==> src/rtl/move_sequencer_if.sv <==
// Boss-move <-> player-match link between the move sequencer and the judge.
// The master (sequencer) drives the move stream; the slave (judge/score side) drives start and hit.
interface move_sequencer_if;
  logic       start;
  logic       hit;
  logic [1:0] move;
  logic       move_valid;
  logic       beat;
  logic       missed;
  logic [7:0] seq_count;

  modport master (
    input  start,
    input  hit,
    output move,
    output move_valid,
    output beat,
    output missed,
    output seq_count
  );

  modport slave (
    output start,
    output hit,
    input  move,
    input  move_valid,
    input  beat,
    input  missed,
    input  seq_count
  );
endinterface

==> src/rtl/move_sequencer.sv <==
// Boss dance-move generator: LFSR-driven moves shown for a beat, a neutral gap, and per-move miss reporting.
// Optional MOVE_NOREPEAT_EN macro: never show the same move twice in a row.
module move_sequencer #(
  parameter int       BEAT_CYCLES = 25000000,
  parameter int       GAP_CYCLES  = 5000000,
  parameter bit [7:0] SEED        = 8'hA5
) (
  input  logic                   clk,
  input  logic                   reset,
  move_sequencer_if.master       bus
);

  localparam int       MAX_CYCLES = (BEAT_CYCLES > GAP_CYCLES) ? BEAT_CYCLES : GAP_CYCLES;
  localparam int       TW         = (MAX_CYCLES > 2) ? $clog2(MAX_CYCLES) : 1;
  localparam bit [7:0] SEED_INIT  = (SEED == 8'h00) ? 8'h01 : SEED;
  localparam logic [TW-1:0] BEAT_LAST = TW'(BEAT_CYCLES - 1);
  localparam logic [TW-1:0] GAP_LAST  = TW'(GAP_CYCLES - 1);

  typedef enum logic [1:0] {
    IDLE,
    SHOW,
    GAP
  } state_t;

  state_t        r_state;
  logic [7:0]    r_lfsr;
  logic [TW-1:0] r_timer;
  logic [1:0]    r_move;
  logic          r_valid;
  logic          r_beat;
  logic          r_missed;
  logic [7:0]    r_seqCount;

  logic [7:0]    w_lfsrNext;
  logic [1:0]    w_candidate;
  logic [1:0]    w_issue;
  logic [7:0]    w_seqNext;
  logic          w_enterShow;
  logic          w_showEnd;

  assign w_lfsrNext = {r_lfsr[6:0], r_lfsr[7] ^ r_lfsr[5] ^ r_lfsr[4] ^ r_lfsr[3]};

  // Fall back to the upper pair, then to "left", so a move is never neutral.
  assign w_candidate = (w_lfsrNext[1:0] != 2'b00) ? w_lfsrNext[1:0] :
                       (w_lfsrNext[3:2] != 2'b00) ? w_lfsrNext[3:2] : 2'b01;

`ifdef MOVE_NOREPEAT_EN
  logic [1:0] r_prevMove;

  assign w_issue = (w_candidate != r_prevMove) ? w_candidate :
                   (w_candidate == 2'd3)       ? 2'd1 : w_candidate + 2'd1;
`else
  assign w_issue = w_candidate;
`endif

  // A fresh round always counts from 1; within a round the count saturates.
  assign w_seqNext   = (r_state == IDLE)       ? 8'd1 :
                       (r_seqCount == 8'hFF)   ? r_seqCount : r_seqCount + 8'd1;
  assign w_enterShow = (r_state == IDLE) || ((r_state == GAP) && (r_timer == GAP_LAST));
  assign w_showEnd   = bus.hit || (r_timer == BEAT_LAST);

  always_ff @(posedge clk) begin
    if (!reset) begin
      r_state    <= IDLE;
      r_lfsr     <= SEED_INIT;
      r_timer    <= '0;
      r_move     <= 2'd0;
      r_valid    <= 1'b0;
      r_beat     <= 1'b0;
      r_missed   <= 1'b0;
      r_seqCount <= 8'd0;
`ifdef MOVE_NOREPEAT_EN
      r_prevMove <= 2'd0;
`endif
    end else begin
      r_beat   <= 1'b0;
      r_missed <= 1'b0;
      if (!bus.start) begin
        r_state <= IDLE;
        r_timer <= '0;
        r_move  <= 2'd0;
        r_valid <= 1'b0;
`ifdef MOVE_NOREPEAT_EN
        r_prevMove <= 2'd0;
`endif
      end else if (w_enterShow) begin
        r_state    <= SHOW;
        r_lfsr     <= w_lfsrNext;
        r_timer    <= '0;
        r_move     <= w_issue;
        r_valid    <= 1'b1;
        r_beat     <= 1'b1;
        r_seqCount <= w_seqNext;
`ifdef MOVE_NOREPEAT_EN
        r_prevMove <= w_issue;
`endif
      end else begin
        case (r_state)
          SHOW: begin
            if (w_showEnd) begin
              r_state  <= GAP;
              r_timer  <= '0;
              r_move   <= 2'd0;
              r_valid  <= 1'b0;
              r_missed <= ~bus.hit;
            end else begin
              r_timer <= r_timer + 1'b1;
            end
          end
          GAP:     r_timer <= r_timer + 1'b1;
          default: r_state <= IDLE;
        endcase
      end
    end
  end

  assign bus.move       = r_move;
  assign bus.move_valid = r_valid;
  assign bus.beat       = r_beat;
  assign bus.missed     = r_missed;
  assign bus.seq_count  = r_seqCount;

endmodule

==> src/flat_wrapper.sv <==
// flat-port wrapper written by rule: the top's interface ports become plain ports
module move_sequencer_flat 
#(
  parameter int       BEAT_CYCLES = 25000000,
  parameter int       GAP_CYCLES  = 5000000,
  parameter bit [7:0] SEED        = 8'hA5
)
  (clk, reset, bus_start, bus_hit, bus_move, bus_move_valid, bus_beat, bus_missed, bus_seq_count);
  move_sequencer_if bus_i ();
  input  logic clk;
  input  logic reset;
  input wire logic [$bits(bus_i.start)-1:0] bus_start;
  input wire logic [$bits(bus_i.hit)-1:0] bus_hit;
  output wire logic [$bits(bus_i.move)-1:0] bus_move;
  output wire logic [$bits(bus_i.move_valid)-1:0] bus_move_valid;
  output wire logic [$bits(bus_i.beat)-1:0] bus_beat;
  output wire logic [$bits(bus_i.missed)-1:0] bus_missed;
  output wire logic [$bits(bus_i.seq_count)-1:0] bus_seq_count;
  assign bus_i.start = bus_start;
  assign bus_i.hit = bus_hit;
  assign bus_move = bus_i.move;
  assign bus_move_valid = bus_i.move_valid;
  assign bus_beat = bus_i.beat;
  assign bus_missed = bus_i.missed;
  assign bus_seq_count = bus_i.seq_count;
  move_sequencer #(.BEAT_CYCLES(BEAT_CYCLES), .GAP_CYCLES(GAP_CYCLES), .SEED(SEED)) u_core (.clk(clk), .reset(reset), .bus(bus_i));
endmodule
==> config.mk <==
export PLATFORM = ihp-sg13g2
export DESIGN_NAME = move_sequencer_flat
export DESIGN_NICKNAME = d
export VERILOG_FILES = /design/src/rtl/move_sequencer_if.sv /design/src/rtl/move_sequencer.sv /design/src/flat_wrapper.sv
export SDC_FILE = /design/constraint.sdc
export NUM_CORES = 1
export LEC_CHECK = 0
export ABC_AREA = 1
export BUFFER_PORTS_ARGS = -buffer_cell sg13g2_buf_2
export CAP_MARGIN = 20
export CORE_MARGIN = 25
export CORE_UTILIZATION = 64
export DETAILED_ROUTE_END_ITERATION = 10
export PLACE_DENSITY = 0.84
export SKIP_CTS_REPAIR_TIMING = 1
export SLEW_MARGIN = 25
export SYNTH_ARGS = -nofsm -noshare
export SYNTH_HDL_FRONTEND = slang
export SYNTH_SLANG_ARGS = --single-unit
export TNS_END_PERCENT = 5
==> constraint.sdc <==
create_clock -name clk -period 3 [get_ports clk]
set_input_delay 0.3 -clock clk [delete_from_list [all_inputs] [get_ports clk]]
set_output_delay 0.3 -clock clk [all_outputs]
set_load 0.01 [all_outputs]
### Word level (Yosys, flattened, before mapping)

Cells that the tools add are included.

* flip-flop bits (word level): 48
* bits of input ports: 4
* output and inout bits: 13

* $add $sub $neg: 2
* equality and inequality tests: 9
* muxes and demuxes: 16
* bitwise gates (word level): 9
* reductions and logical operators: 17

Operator list (number)
* one-hot mux 25 bit (2 select lines): 1
* adder 25 x 1 -> 25 bit, second input constant: 1
* equality test 25 x 23 -> 1 bit, second input constant: 1
* equality test 25 bit, second input constant: 1
* two-way mux 25 bit: 1
* two-way mux 8 bit: 2
* two-way mux 2 bit: 6
* AND reduction 2 bit: 5
* nonzero test 2 bit: 5
* adder 8 x 1 -> 8 bit, second input constant: 1
* equality test 8 bit, second input constant: 1
* inequality test 2 x 1 -> 1 bit, second input constant: 3
* NOT 1 bit: 6
* two-way mux 1 bit: 5
* OR reduction 5 bit: 1
* one-hot mux 2 bit (2 select lines): 1
* inequality test 3 x 1 -> 1 bit, second input constant: 1
* AND reduction 3 bit: 1
* OR reduction 3 bit: 1
* XOR 1 bit: 3
* equality test 2 x 1 -> 1 bit, second input constant: 1
* equality test 2 bit, second input constant: 1
* zero test 2 bit: 1
* logical OR 1 bit: 2
* logical AND 1 bit: 1

### Longest topological paths before layout

Gate-level depths: netlist of the first run.

* depth after elaboration: 6
* gate-level depth with buffers: 14

### Least setup slack after synthesis of the first run

Ideal clock, no wire load.

* path type: register to register
* start: register u_core.r_timer[1]
* end: register u_core.r_timer[22]
* arrival time: 1.394 ns
* required time: 2.876 ns
* setup slack: 1.481 ns
* cell stages (with the launch flop): 13
* cells stage by stage: dfrbpq_1 nand3_1 nor3_2 nand4_1 nor3_2 nand4_1 nor3_2 nand2_2 inv_2 nand2b_2 nand2_2 nand2_2 a21oi_2

* longest elaborated chain between the ends: 4

Ends and longest elaborated chain
* start, declared: RTL line move_sequencer.sv:27 `logic [TW-1:0] r_timer;`
* start signal, assigned: RTL line move_sequencer.sv:107 `r_timer <= r_timer + 1'b1;`
* start signal, assigned: RTL line move_sequencer.sv:110 `GAP: r_timer <= r_timer + 1'b1;`
* parallel branches: the longest is 4 deep, another holds adder 25 x 1 -> 25 bit

Several ways; the timed one is not identified.
A chain may end at the register's enable or synchronous reset.

### Final worst setup path of the first run

* start: register u_core.r_timer[1]
* end: register u_core.r_timer[13]

The elaborated chain is that of the path after synthesis.

==> results of run 1 <==
[Yosys cell counts]
library cell	number
nand2_1	50
dfrbpq_1	48
a21oi_1	40
inv_1	40
nand3_1	24
nor2_1	21
o21ai_1	20
nand2_2	10
nand2b_1	9
nor3_2	9
buf_1	8
nor3_1	8
nand4_1	7
inv_2	3
nand3b_1	3
nor4_1	3
xnor2_1	3
a21oi_2	2
and2_1	2
and3_1	2
nand2b_2	2
or2_1	2
a221oi_1	1
a22oi_1	1
inv_4	1
nor2b_1	1
tiehi	1
xor2_1	1
[path summary, 6_finish.rpt]
check                                          end  slack [ns]  cells past startpoint
worst min register to register    u_core.r_lfsr[6]        0.30                      2
worst min-delay path             u_core.bus.missed        0.22                      2
worst max register to register  u_core.r_timer[13]        1.01                     14
worst max-delay path            u_core.r_timer[13]        1.01                     14
[flip-flops by register name, summed over array words and instances (netlist names)]
| register | count |
|---|---|
| u_core.bus.seq_count | 8 |
| u_core.r_timer | 25 |
| u_core.r_lfsr | 8 |
| u_core.bus.beat | 1 |
| u_core.bus.move | 2 |
| u_core.bus.move_valid | 1 |
| u_core.bus.missed | 1 |
| u_core.r_state | 2 |
[layout make-up]
class                   count  share of cell area, %
clock buffers               9                   2.44
inverters                  44                   4.68
multi-input cells         221                   38.2
flip-flops and latches     48                   43.9
tie cells                  48                   6.51
repair buffers             27                   4.20
[kinds of logic after synthesis]
kind of cell,count (synthesis),synth area share (%)
simple gates,153,29.5
flops,48,49.9
buf+inv,52,6.54
compound gates,64,12.7
other cells,1,0.154
xor+xnor,4,1.23
[per-layer routing]
layer   part of all wire (%)  track usage (%)  vias up
Metal2                    55             15.6      963
Metal1                     -                -     1209
Metal3                    41             8.75       64
Metal5                     0                0        -
Metal4                   4.2            0.205        0
[stage by stage]
step           cell area [µm²]  hold slack [ns]  std cells
5_1_grt                   5350            0.201        397
3_3_place_gp              5220            0.285        388
2_1_floorplan             5050            0.271        369
4_1_cts                   5350            0.208        397
3_5_place_dp              5220            0.287        388
6_report                  5350            0.215        397
[where the power goes]
| part | total [µW] | switching (µW) | internal, µW |
|---|---|---|---|
| clock | 243 | 132 | 110 |
| combinational | 71.2 | 49.0 | 22.1 |
| sequential | 889 | 7.78 | 882 |
==> qor.yml, run 1 <==
run:
  maxCapViolations: 0
place:
  dp.final_hpwl_um: 5900
  gp_congestion: 0.478
  port_buffers: 16
  place_ws_ns: 1.05
route:
  drc: 0
  dr_total_vias: 2236
  wl_um: 7480
  firstDrtPassIters: 4
  wl_metal4_um: 316
  routed_via_density: 5.63
  drt_iter0_drc: 194
  wl_metal2_um: 4130
  drtAntennaViolNets: 0
  dr_wl_metal3_um: 3030
  routedWlPerCell_um: 18.8
status:
  status: "finished clean"
sta:
  fin_setup_tns_ns: 0
  fmax_ghz: 0.502
  finalWorstSetupSlack_ns: 1.01
  skew_ns: 0.00227
  setup_viol: 0
  slew_headroom_pct: 87.9
  hold_viol: 0
  rsz0062_at_grt: "false"
  tightest_slew_ns: 0.304
  slew_viol_final: 0
  period_minus_slack_ns: 1.99
  drv_fanout: 0
  min_period_over_period_pct: 66.4
grt:
  grt_antenna_before_repair: 0
  grt_pass1_vias: 2225
  grt.total_usage_pct: 5.93
  grt_overflow: 0
  grt_pass1_wl_um: 12400
  grt_max_degree: 9
setup_path:
  critPathLaunchType: "flip-flop"
  path_max_fanout: 8
  path_cells: "nand2_2 > nor3_2 > nand3_1 > nor3_1 > nand4_1 > nand2b_1 > nand2b_1 > nand2_1 > buf_1 > buf_1 > inv_1 > a21oi_1 > a22oi_1 > nor2_1"
  worstPathArrival_ns: 2.11
  reg2reg_from: "u_core.r_timer[1]"
  max_stage_delay_ns: 0.22
  cp.buffers_inverters: 3
  critPathRequiredTime_ns: 3.12
  critPathKind: "flip-flop to flip-flop"
  slowest_stage: "dfrbpq_1"
  crit_family: "simple AND/OR/NAND/NOR gates"
  timing.critical_path.from: "u_core.r_timer[1]"
  cp-end-kind: "flip-flop"
floorplan:
  core_area_mm2: 0.00707
  fp-row-count: 22
  initial_utilization_pct: 66.7
  die_x_um: 136
  num_io_pins: 17
  dieArea_mm2: 0.0184
  die_y_um: 136
  taps: 0
finish:
  final_util_pct: 75.8
  n_fill_cell: 327
  nets: 403
  num_antenna_cells: 0
  layout_common_cells: "nand2_1 (50), dfrbpq_1 (48), tiehi (48)"
  syn_to_final_growth_pct: 13.5
  final-seq-area_mm2: 0.00235
  multi_input_area_mm2: 0.00205
  mostFrequentLayoutCell: "nand2_1"
  drive_gt1_share_pct: 13.1
logic_synthesis:
  syn_area_mm2: 0.00471
  synth_top_cell_by_area: "dfrbpq_1"
  ys_warn_count: 1
  synthDominantCellAreaShare_pct: 49.9
  syn_inst: 322
  yosysSeqAreaShare_pct: 49.9
  ys_types: 28
  synthTopCellsByArea: "dfrbpq_1 (50%), a21oi_1 (7.7%), nand2_1 (7.7%)"
  ys_seq_elements: 48
  syn_area_per_cell_um2: 14.6
cts:
  numCtsBuffers: 9
  cts_buffer_depth: 2
  clk_pin_slew_ns: 0.04
  ctsRootBufferMaster: "buf_4"
  cts_sinks: 48
  clk_latency_ns: 0.23
  cts_tree: "done"
  htreeDepth: 3
pwr:
  power.total_uw: 1200
  leakagePower_uw: 0.126
  ir_drop_mv: 2.00
  powerDensity_mw_per_mm2: 225
min_path:
  min-delay-path-class: "input port to flip-flop"
  hold_path_startpoint: "bus_hit"
Power figures use the tool's default switching activity.
==> inputs of run 2 (changes only) <==
ABC_AREA = 0   (was 1)
CORE_UTILIZATION = 61   (was 64)
PLACE_DENSITY = 0.79   (was 0.84)
clock period = 2 ns   (was 3 ns; I/O delays follow)
==> qor.yml, run 2 <==
status:
  status: "finished clean"  # unchanged
sta:
  tightest_slew_ns: 0.611  # was 0.304 ns
  holdWs_ns: 0.159  # was 0.215 ns
  fmax_ghz: 0.584  # was 0.502 GHz
  skew_ns: 0.00865  # was 0.00227 ns
  min_period_over_period_pct: 85.7  # was 66.4%
  slew_viol_final: 0  # unchanged
  drv_fanout: 0  # unchanged
  setup_viol: 0  # unchanged
  slew_headroom_pct: 75.6  # was 87.9%
  finalWorstSetupSlack_ns: 0.286  # was 1.01 ns
  rsz0062_at_grt: "false"  # unchanged
  period_minus_slack_ns: 1.71  # was 1.99 ns
  fin_setup_tns_ns: 0  # unchanged
  hold_viol: 0  # unchanged
cts:
  clk_pin_slew_ns: 0.05  # was 0.04 ns
  clk_latency_ns: 0.23  # about the same
  cts_sinks: 48  # unchanged
  cts_tree: "done"  # unchanged
  cts_buffer_depth: 2  # unchanged
  ctsRootBufferMaster: "buf_4"  # unchanged
  numCtsBuffers: 9  # unchanged
  htreeDepth: 3  # unchanged
logic_synthesis:
  yosys-top-cells-count: "dfrbpq_1 (48), nand2_1 (46), a21oi_1 (41), o21ai_1 (36), nor2_1 (27)"  # was nand2_1 (50), dfrbpq_1 (48), a21oi_1 (40), inv_1 (40), nand3_1 (24)
  ys.flop_type: "dfrbpq_1"  # unchanged
  yosysSeqAreaShare_pct: 41.7  # was 49.9%
  syn_area_mm2: 0.00564  # was 0.00471 mm²
  synth.most_common_cell: "dfrbpq_1"  # was nand2_1
  syn_inst: 392  # was 322
  synth_top_cell_by_area: "dfrbpq_1"  # unchanged
  ys_types: 36  # was 28
  ys_warn_count: 1  # unchanged
  synthTopCellsByArea: "dfrbpq_1 (42%), a21oi_1 (6.6%), nand2_1 (5.9%)"  # was dfrbpq_1 (50%), a21oi_1 (7.7%), nand2_1 (7.7%)
  ys_seq_elements: 48  # unchanged
  synthDominantCellAreaShare_pct: 41.7  # was 49.9%
  syn_area_per_cell_um2: 14.4  # was 14.6 µm²
setup_path:
  critPathLaunchType: "flip-flop"  # unchanged
  critPathRequiredTime_ns: 2.11  # was 3.12 ns
  cp-end-kind: "flip-flop"  # unchanged
  worstPathArrival_ns: 1.82  # was 2.11 ns
  path_max_fanout: 8  # unchanged
  critPathKind: "flip-flop to flip-flop"  # unchanged
grt:
  grt.total_usage_pct: 7.03  # was 5.93%
  grt_pass1_wl_um: 17700  # was 12,400 µm
  grt_pass1_vias: 2923  # was 2,225
  grt_max_degree: 9  # unchanged
  grt_overflow: 0  # unchanged
  grt_antenna_before_repair: 0  # unchanged
place:
  dp.final_hpwl_um: 8110  # was 5900 µm
  port_buffers: 16  # unchanged
  place_ws_ns: 0.333  # was 1.05 ns
  dpl_cell_area_mm2: 0.00611  # was 0.00522 mm²
  gp_congestion: 0.465  # was 0.478
floorplan:
  taps: 0  # unchanged
  die_y_um: 146  # was 136 µm
  die_x_um: 146  # was 136 µm
  fp-row-count: 25  # was 22
  core_area_mm2: 0.00903  # was 0.00707 mm²
  initial_utilization_pct: 62.5  # was 66.7%
  dieArea_mm2: 0.0214  # was 0.0184 mm²
  num_io_pins: 17  # unchanged
route:
  wl_um: 10700  # was 7480 µm
  routed_via_density: 6.51  # was 5.63
  drt_iter0_drc: 364  # was 194
  firstDrtPassIters: 4  # unchanged
  routedWlPerCell_um: 22.7  # was 18.8 µm
  drc: 0  # unchanged
  dr_total_vias: 3058  # was 2,236
  drtAntennaViolNets: 0  # unchanged
finish:
  nets: 476  # was 403
  finalInstanceArea_mm2: 0.00624  # was 0.00535 mm²
  largest-register: "u_core.r_timer"  # unchanged
  num_antenna_cells: 0  # unchanged
  layout_common_cells: "dfrbpq_1 (48), tiehi (48), nand2_1 (46)"  # was nand2_1 (50), dfrbpq_1 (48), tiehi (48)
  drive_gt1_share_pct: 7.66  # was 13.1%
  final_util_pct: 69.2  # was 75.8%
  largest_reg_flops: 25  # unchanged
  syn_to_final_growth_pct: 10.6  # was 13.5%
pwr:
  leakagePower_uw: 0.195  # was 0.126 µW
  ir_drop_mv: 2.69  # was 2.00 mV
  powerDensity_mw_per_mm2: 292  # was 225 mW/mm²
min_path:
  min-delay-path-class: "input port to flip-flop"  # unchanged
run:
  maxCapViolations: 0  # unchanged
run 2: worst max-delay path, cell delays in order (launching register included):
cell      delay (ns)
dfrbpq_1        0.25
and4_2          0.22
nand3_1         0.22
nor4_2          0.28
buf_1           0.22
o21ai_1         0.23
nand2_1         0.09
nand3_1         0.08
run 2: cell families (layout without fill, tap and decap cells):
family / after synthesis / count (layout) / share of synthesized area (%)
AOI/OAI and AO/OA: 91 / 91 / 15.7
xor gates and xnor gates: 6 / 6 / 1.54
buffers and inverters: 38 / 69 / 5.50
DFF: 48 / 48 / 41.7
muxes: 6 / 6 / 1.96
other: 1 / 48 / 0.129
and+or+nand+nor: 202 / 202 / 33.5
run 2: worst paths after layout:
kind         cells past startpoint  slack [ns]             startpoint               endpoint
max                              7        0.29      u_core.r_timer[0]       u_core.r_lfsr[5]
min                              2        0.16                  reset       u_core.r_lfsr[0]
max reg2reg                      7        0.29      u_core.r_timer[0]       u_core.r_lfsr[5]
min reg2reg                      2        0.31  u_core.bus.move_valid  u_core.bus.move_valid
run 2: per-stage QoR:
stage	instances	power [µW]
2_1_floorplan	439	1420
3_3_place_gp	461	1460
3_5_place_dp	461	1460
4_1_cts	470	1830
5_1_grt	470	1880
6_report	470	1820
run 2: final cells by class:
class / count / area (µm²)
flip-flops and latches: 48 / 2350
fillers: 451 / 2780
tie cells: 48 / 348
multi-input cells: 305 / 2970
inverters: 15 / 83.5
repair buffers: 45 / 356
clock buffers: 9 / 131
run 2: power breakdown:
group          total (µW)  switching (µW)  internal (µW)
combinational         119            79.4           39.7
clock                 378             212            166
sequential           1320            11.6           1310
total                1820             303           1520
run 2: layer usage:
layer | wire, µm | GRT usage, % | vias up | part of all wire [%]
Metal1 | - | - | 1548 | -
Metal2 | 5450 | 19.1 | 1383 | 51
Metal3 | 4430 | 9.96 | 125 | 41
Metal4 | 771 | 0.192 | 2 | 7.2
Metal5 | 24 | 0 | - | 0.22
==> inputs of run 3 (changes only) <==
CORE_UTILIZATION = 43   (was 61)
PLACE_DENSITY = 0.58   (was 0.79)
==> qor.yml, run 3 (same netlist as run 2, synthesis figures left out) <==
route:
  routedWlPerCell_um: 24.5  # was 22.7 µm
  drc: 0  # unchanged
  dr_wl_metal3_um: 5450  # was 4430 µm
  wl_um: 11500  # was 10,700 µm
  wl_metal4_um: 595  # was 771 µm
  dr_total_vias: 2986  # was 3,058
  routed_via_density: 6.35  # was 6.51
  drt_iter0_drc: 193  # was 364
  wl_metal2_um: 5440  # was 5450 µm
  drtAntennaViolNets: 0  # unchanged
  firstDrtPassIters: 4  # unchanged
floorplan:
  initial_utilization_pct: 45.2  # was 62.5%
  dieArea_mm2: 0.0271  # was 0.0214 mm²
  num_io_pins: 17  # unchanged
  fp-row-count: 29  # was 25
  taps: 0  # unchanged
  die_x_um: 165  # was 146 µm
  die_y_um: 165  # was 146 µm
  core_area_mm2: 0.0125  # was 0.00903 mm²
finish:
  final-seq-area_mm2: 0.00235  # unchanged
  layout_common_cells: "dfrbpq_1 (48), tiehi (48), nand2_1 (46)"  # unchanged
  num_antenna_cells: 0  # unchanged
  multi_input_area_mm2: 0.00297  # unchanged
  largest_reg_flops: 25  # unchanged
  drive_gt1_share_pct: 7.87  # was 7.66%
  nets: 476  # unchanged
  largest-register: "u_core.r_timer"  # unchanged
  final_util_pct: 50.1  # was 69.2%
  syn_to_final_growth_pct: 10.7  # was 10.6%
  finalInstanceArea_mm2: 0.00625  # was 0.00624 mm²
  n_fill_cell: 772  # was 451
min_path:
  hold_path_startpoint: "reset"  # unchanged
  whs_path_depth: 2  # unchanged
  min_to: "u_core.r_lfsr[0]"  # unchanged
  min-delay-path-class: "input port to flip-flop"  # unchanged
cts:
  cts_buffer_depth: 2  # unchanged
  numCtsBuffers: 9  # unchanged
  ctsRootBufferMaster: "buf_4"  # unchanged
  htreeDepth: 3  # unchanged
  cts_tree: "done"  # unchanged
  cts_sinks: 48  # unchanged
  clk_latency_ns: 0.23  # about the same
  clk_pin_slew_ns: 0.05  # about the same
setup_path:
  cp-end-kind: "flip-flop"  # unchanged
  slowest_stage: "dfrbpq_1"  # was nor4_2
  critPathLaunchType: "flip-flop"  # unchanged
  rr_worst_depth: 7  # unchanged
  reg2reg_to: "u_core.r_lfsr[2]"  # was u_core.r_lfsr[5]
  critPathKind: "flip-flop to flip-flop"  # unchanged
  path_max_fanout: 8  # unchanged
  cp.buffers_inverters: 1  # unchanged
  worstPathArrival_ns: 1.82  # about the same
  critPathRequiredTime_ns: 2.10  # was 2.11 ns
  cp_common_cell: "nand3_1"  # unchanged
  rrSetupSlack_ns: 0.28  # was 0.29 ns
  reg2reg_from: "u_core.r_timer[0]"  # unchanged
  path_cells: "and4_2 > nand3_1 > nor4_2 > buf_1 > o21ai_1 > nand2_1 > nand3_1"  # unchanged
  crit_family: "simple AND/OR/NAND/NOR gates"  # unchanged
  max_stage_delay_ns: 0.26  # was 0.28 ns
sta:
  holdWs_ns: 0.182  # was 0.159 ns
  fmax_ghz: 0.580  # was 0.584 GHz
  drv_fanout: 0  # unchanged
  slew_viol_final: 0  # unchanged
  finalWorstSetupSlack_ns: 0.276  # was 0.286 ns
  tightest_slew_ns: 0.606  # was 0.611 ns
  rsz0062_at_grt: "false"  # unchanged
  min_period_over_period_pct: 86.2  # was 85.7%
  hold_viol: 0  # unchanged
  setup_viol: 0  # unchanged
  fin_setup_tns_ns: 0  # unchanged
  period_minus_slack_ns: 1.72  # was 1.71 ns
  skew_ns: 0.00735  # was 0.00865 ns
  slew_headroom_pct: 75.8  # was 75.6%
pwr:
  leakagePower_uw: 0.402  # was 0.195 µW
  powerDensity_mw_per_mm2: 291  # was 292 mW/mm²
  ir_drop_mv: 5.63  # was 2.69 mV
grt:
  grt_overflow: 0  # unchanged
  grt_pass1_wl_um: 18500  # was 17,700 µm
  grt.total_usage_pct: 5.94  # was 7.03%
  grt_pass1_vias: 2966  # was 2,923
  grt_antenna_before_repair: 0  # unchanged
  grt_max_degree: 9  # unchanged
place:
  place_ws_ns: 0.313  # was 0.333 ns
  port_buffers: 16  # unchanged
  dpl_cell_area_mm2: 0.00611  # about the same
  dp.final_hpwl_um: 8730  # was 8110 µm
  gp_congestion: 0.493  # was 0.465
run:
  maxCapViolations: 0  # unchanged
status:
  status: "finished clean"  # unchanged
[run 3: worst max path at each step]
stage	startpoint	to	slack [ns]	depth (start not counted)
finish	u_core.r_timer[0]	u_core.r_lfsr[2]	0.28	7
global route	u_core.r_timer[3]	u_core.r_lfsr[7]	0.11	7
global placement	u_core.r_timer[8]	u_core.r_timer[21]	0.34	7
detailed placement	u_core.r_timer[3]	u_core.r_lfsr[2]	0.31	7
floorplan	u_core.r_timer[3]	u_core.bus.seq_count[4]	0.60	7
CTS	u_core.r_timer[3]	u_core.r_lfsr[2]	0.29	7
[run 3: area by class of cell]
| class | instances | share of cell area (%) |
|---|---|---|
| sequential | 48 | 37.7 |
| inverter | 15 | 1.34 |
| clock buffer | 9 | 2.09 |
| multi-input combinational | 305 | 47.6 |
| timing repair buffer | 45 | 5.72 |
| tie | 48 | 5.58 |
[run 3: per-stage QoR]
step	power, µW	std cells
final	1820	470
after global routing	1890	470
after CTS	1840	470
after detailed placement	1460	461
after global placement	1460	461
after floorplan	1420	439
[run 3: where the power goes]
part | internal [µW] | switching, µW
Clock | 166 | 209
Combinational | 39.9 | 81.9
Sequential | 1310 | 10.1
Total | 1520 | 301
[run 3: per-layer routing]
metal	up-vias	global-route usage (%)	share of wire [%]
Metal1	1549	-	-
Metal5	-	0	0.035
Metal2	1346	13.8	47
Metal3	89	10.3	47
Metal4	2	0	5.2
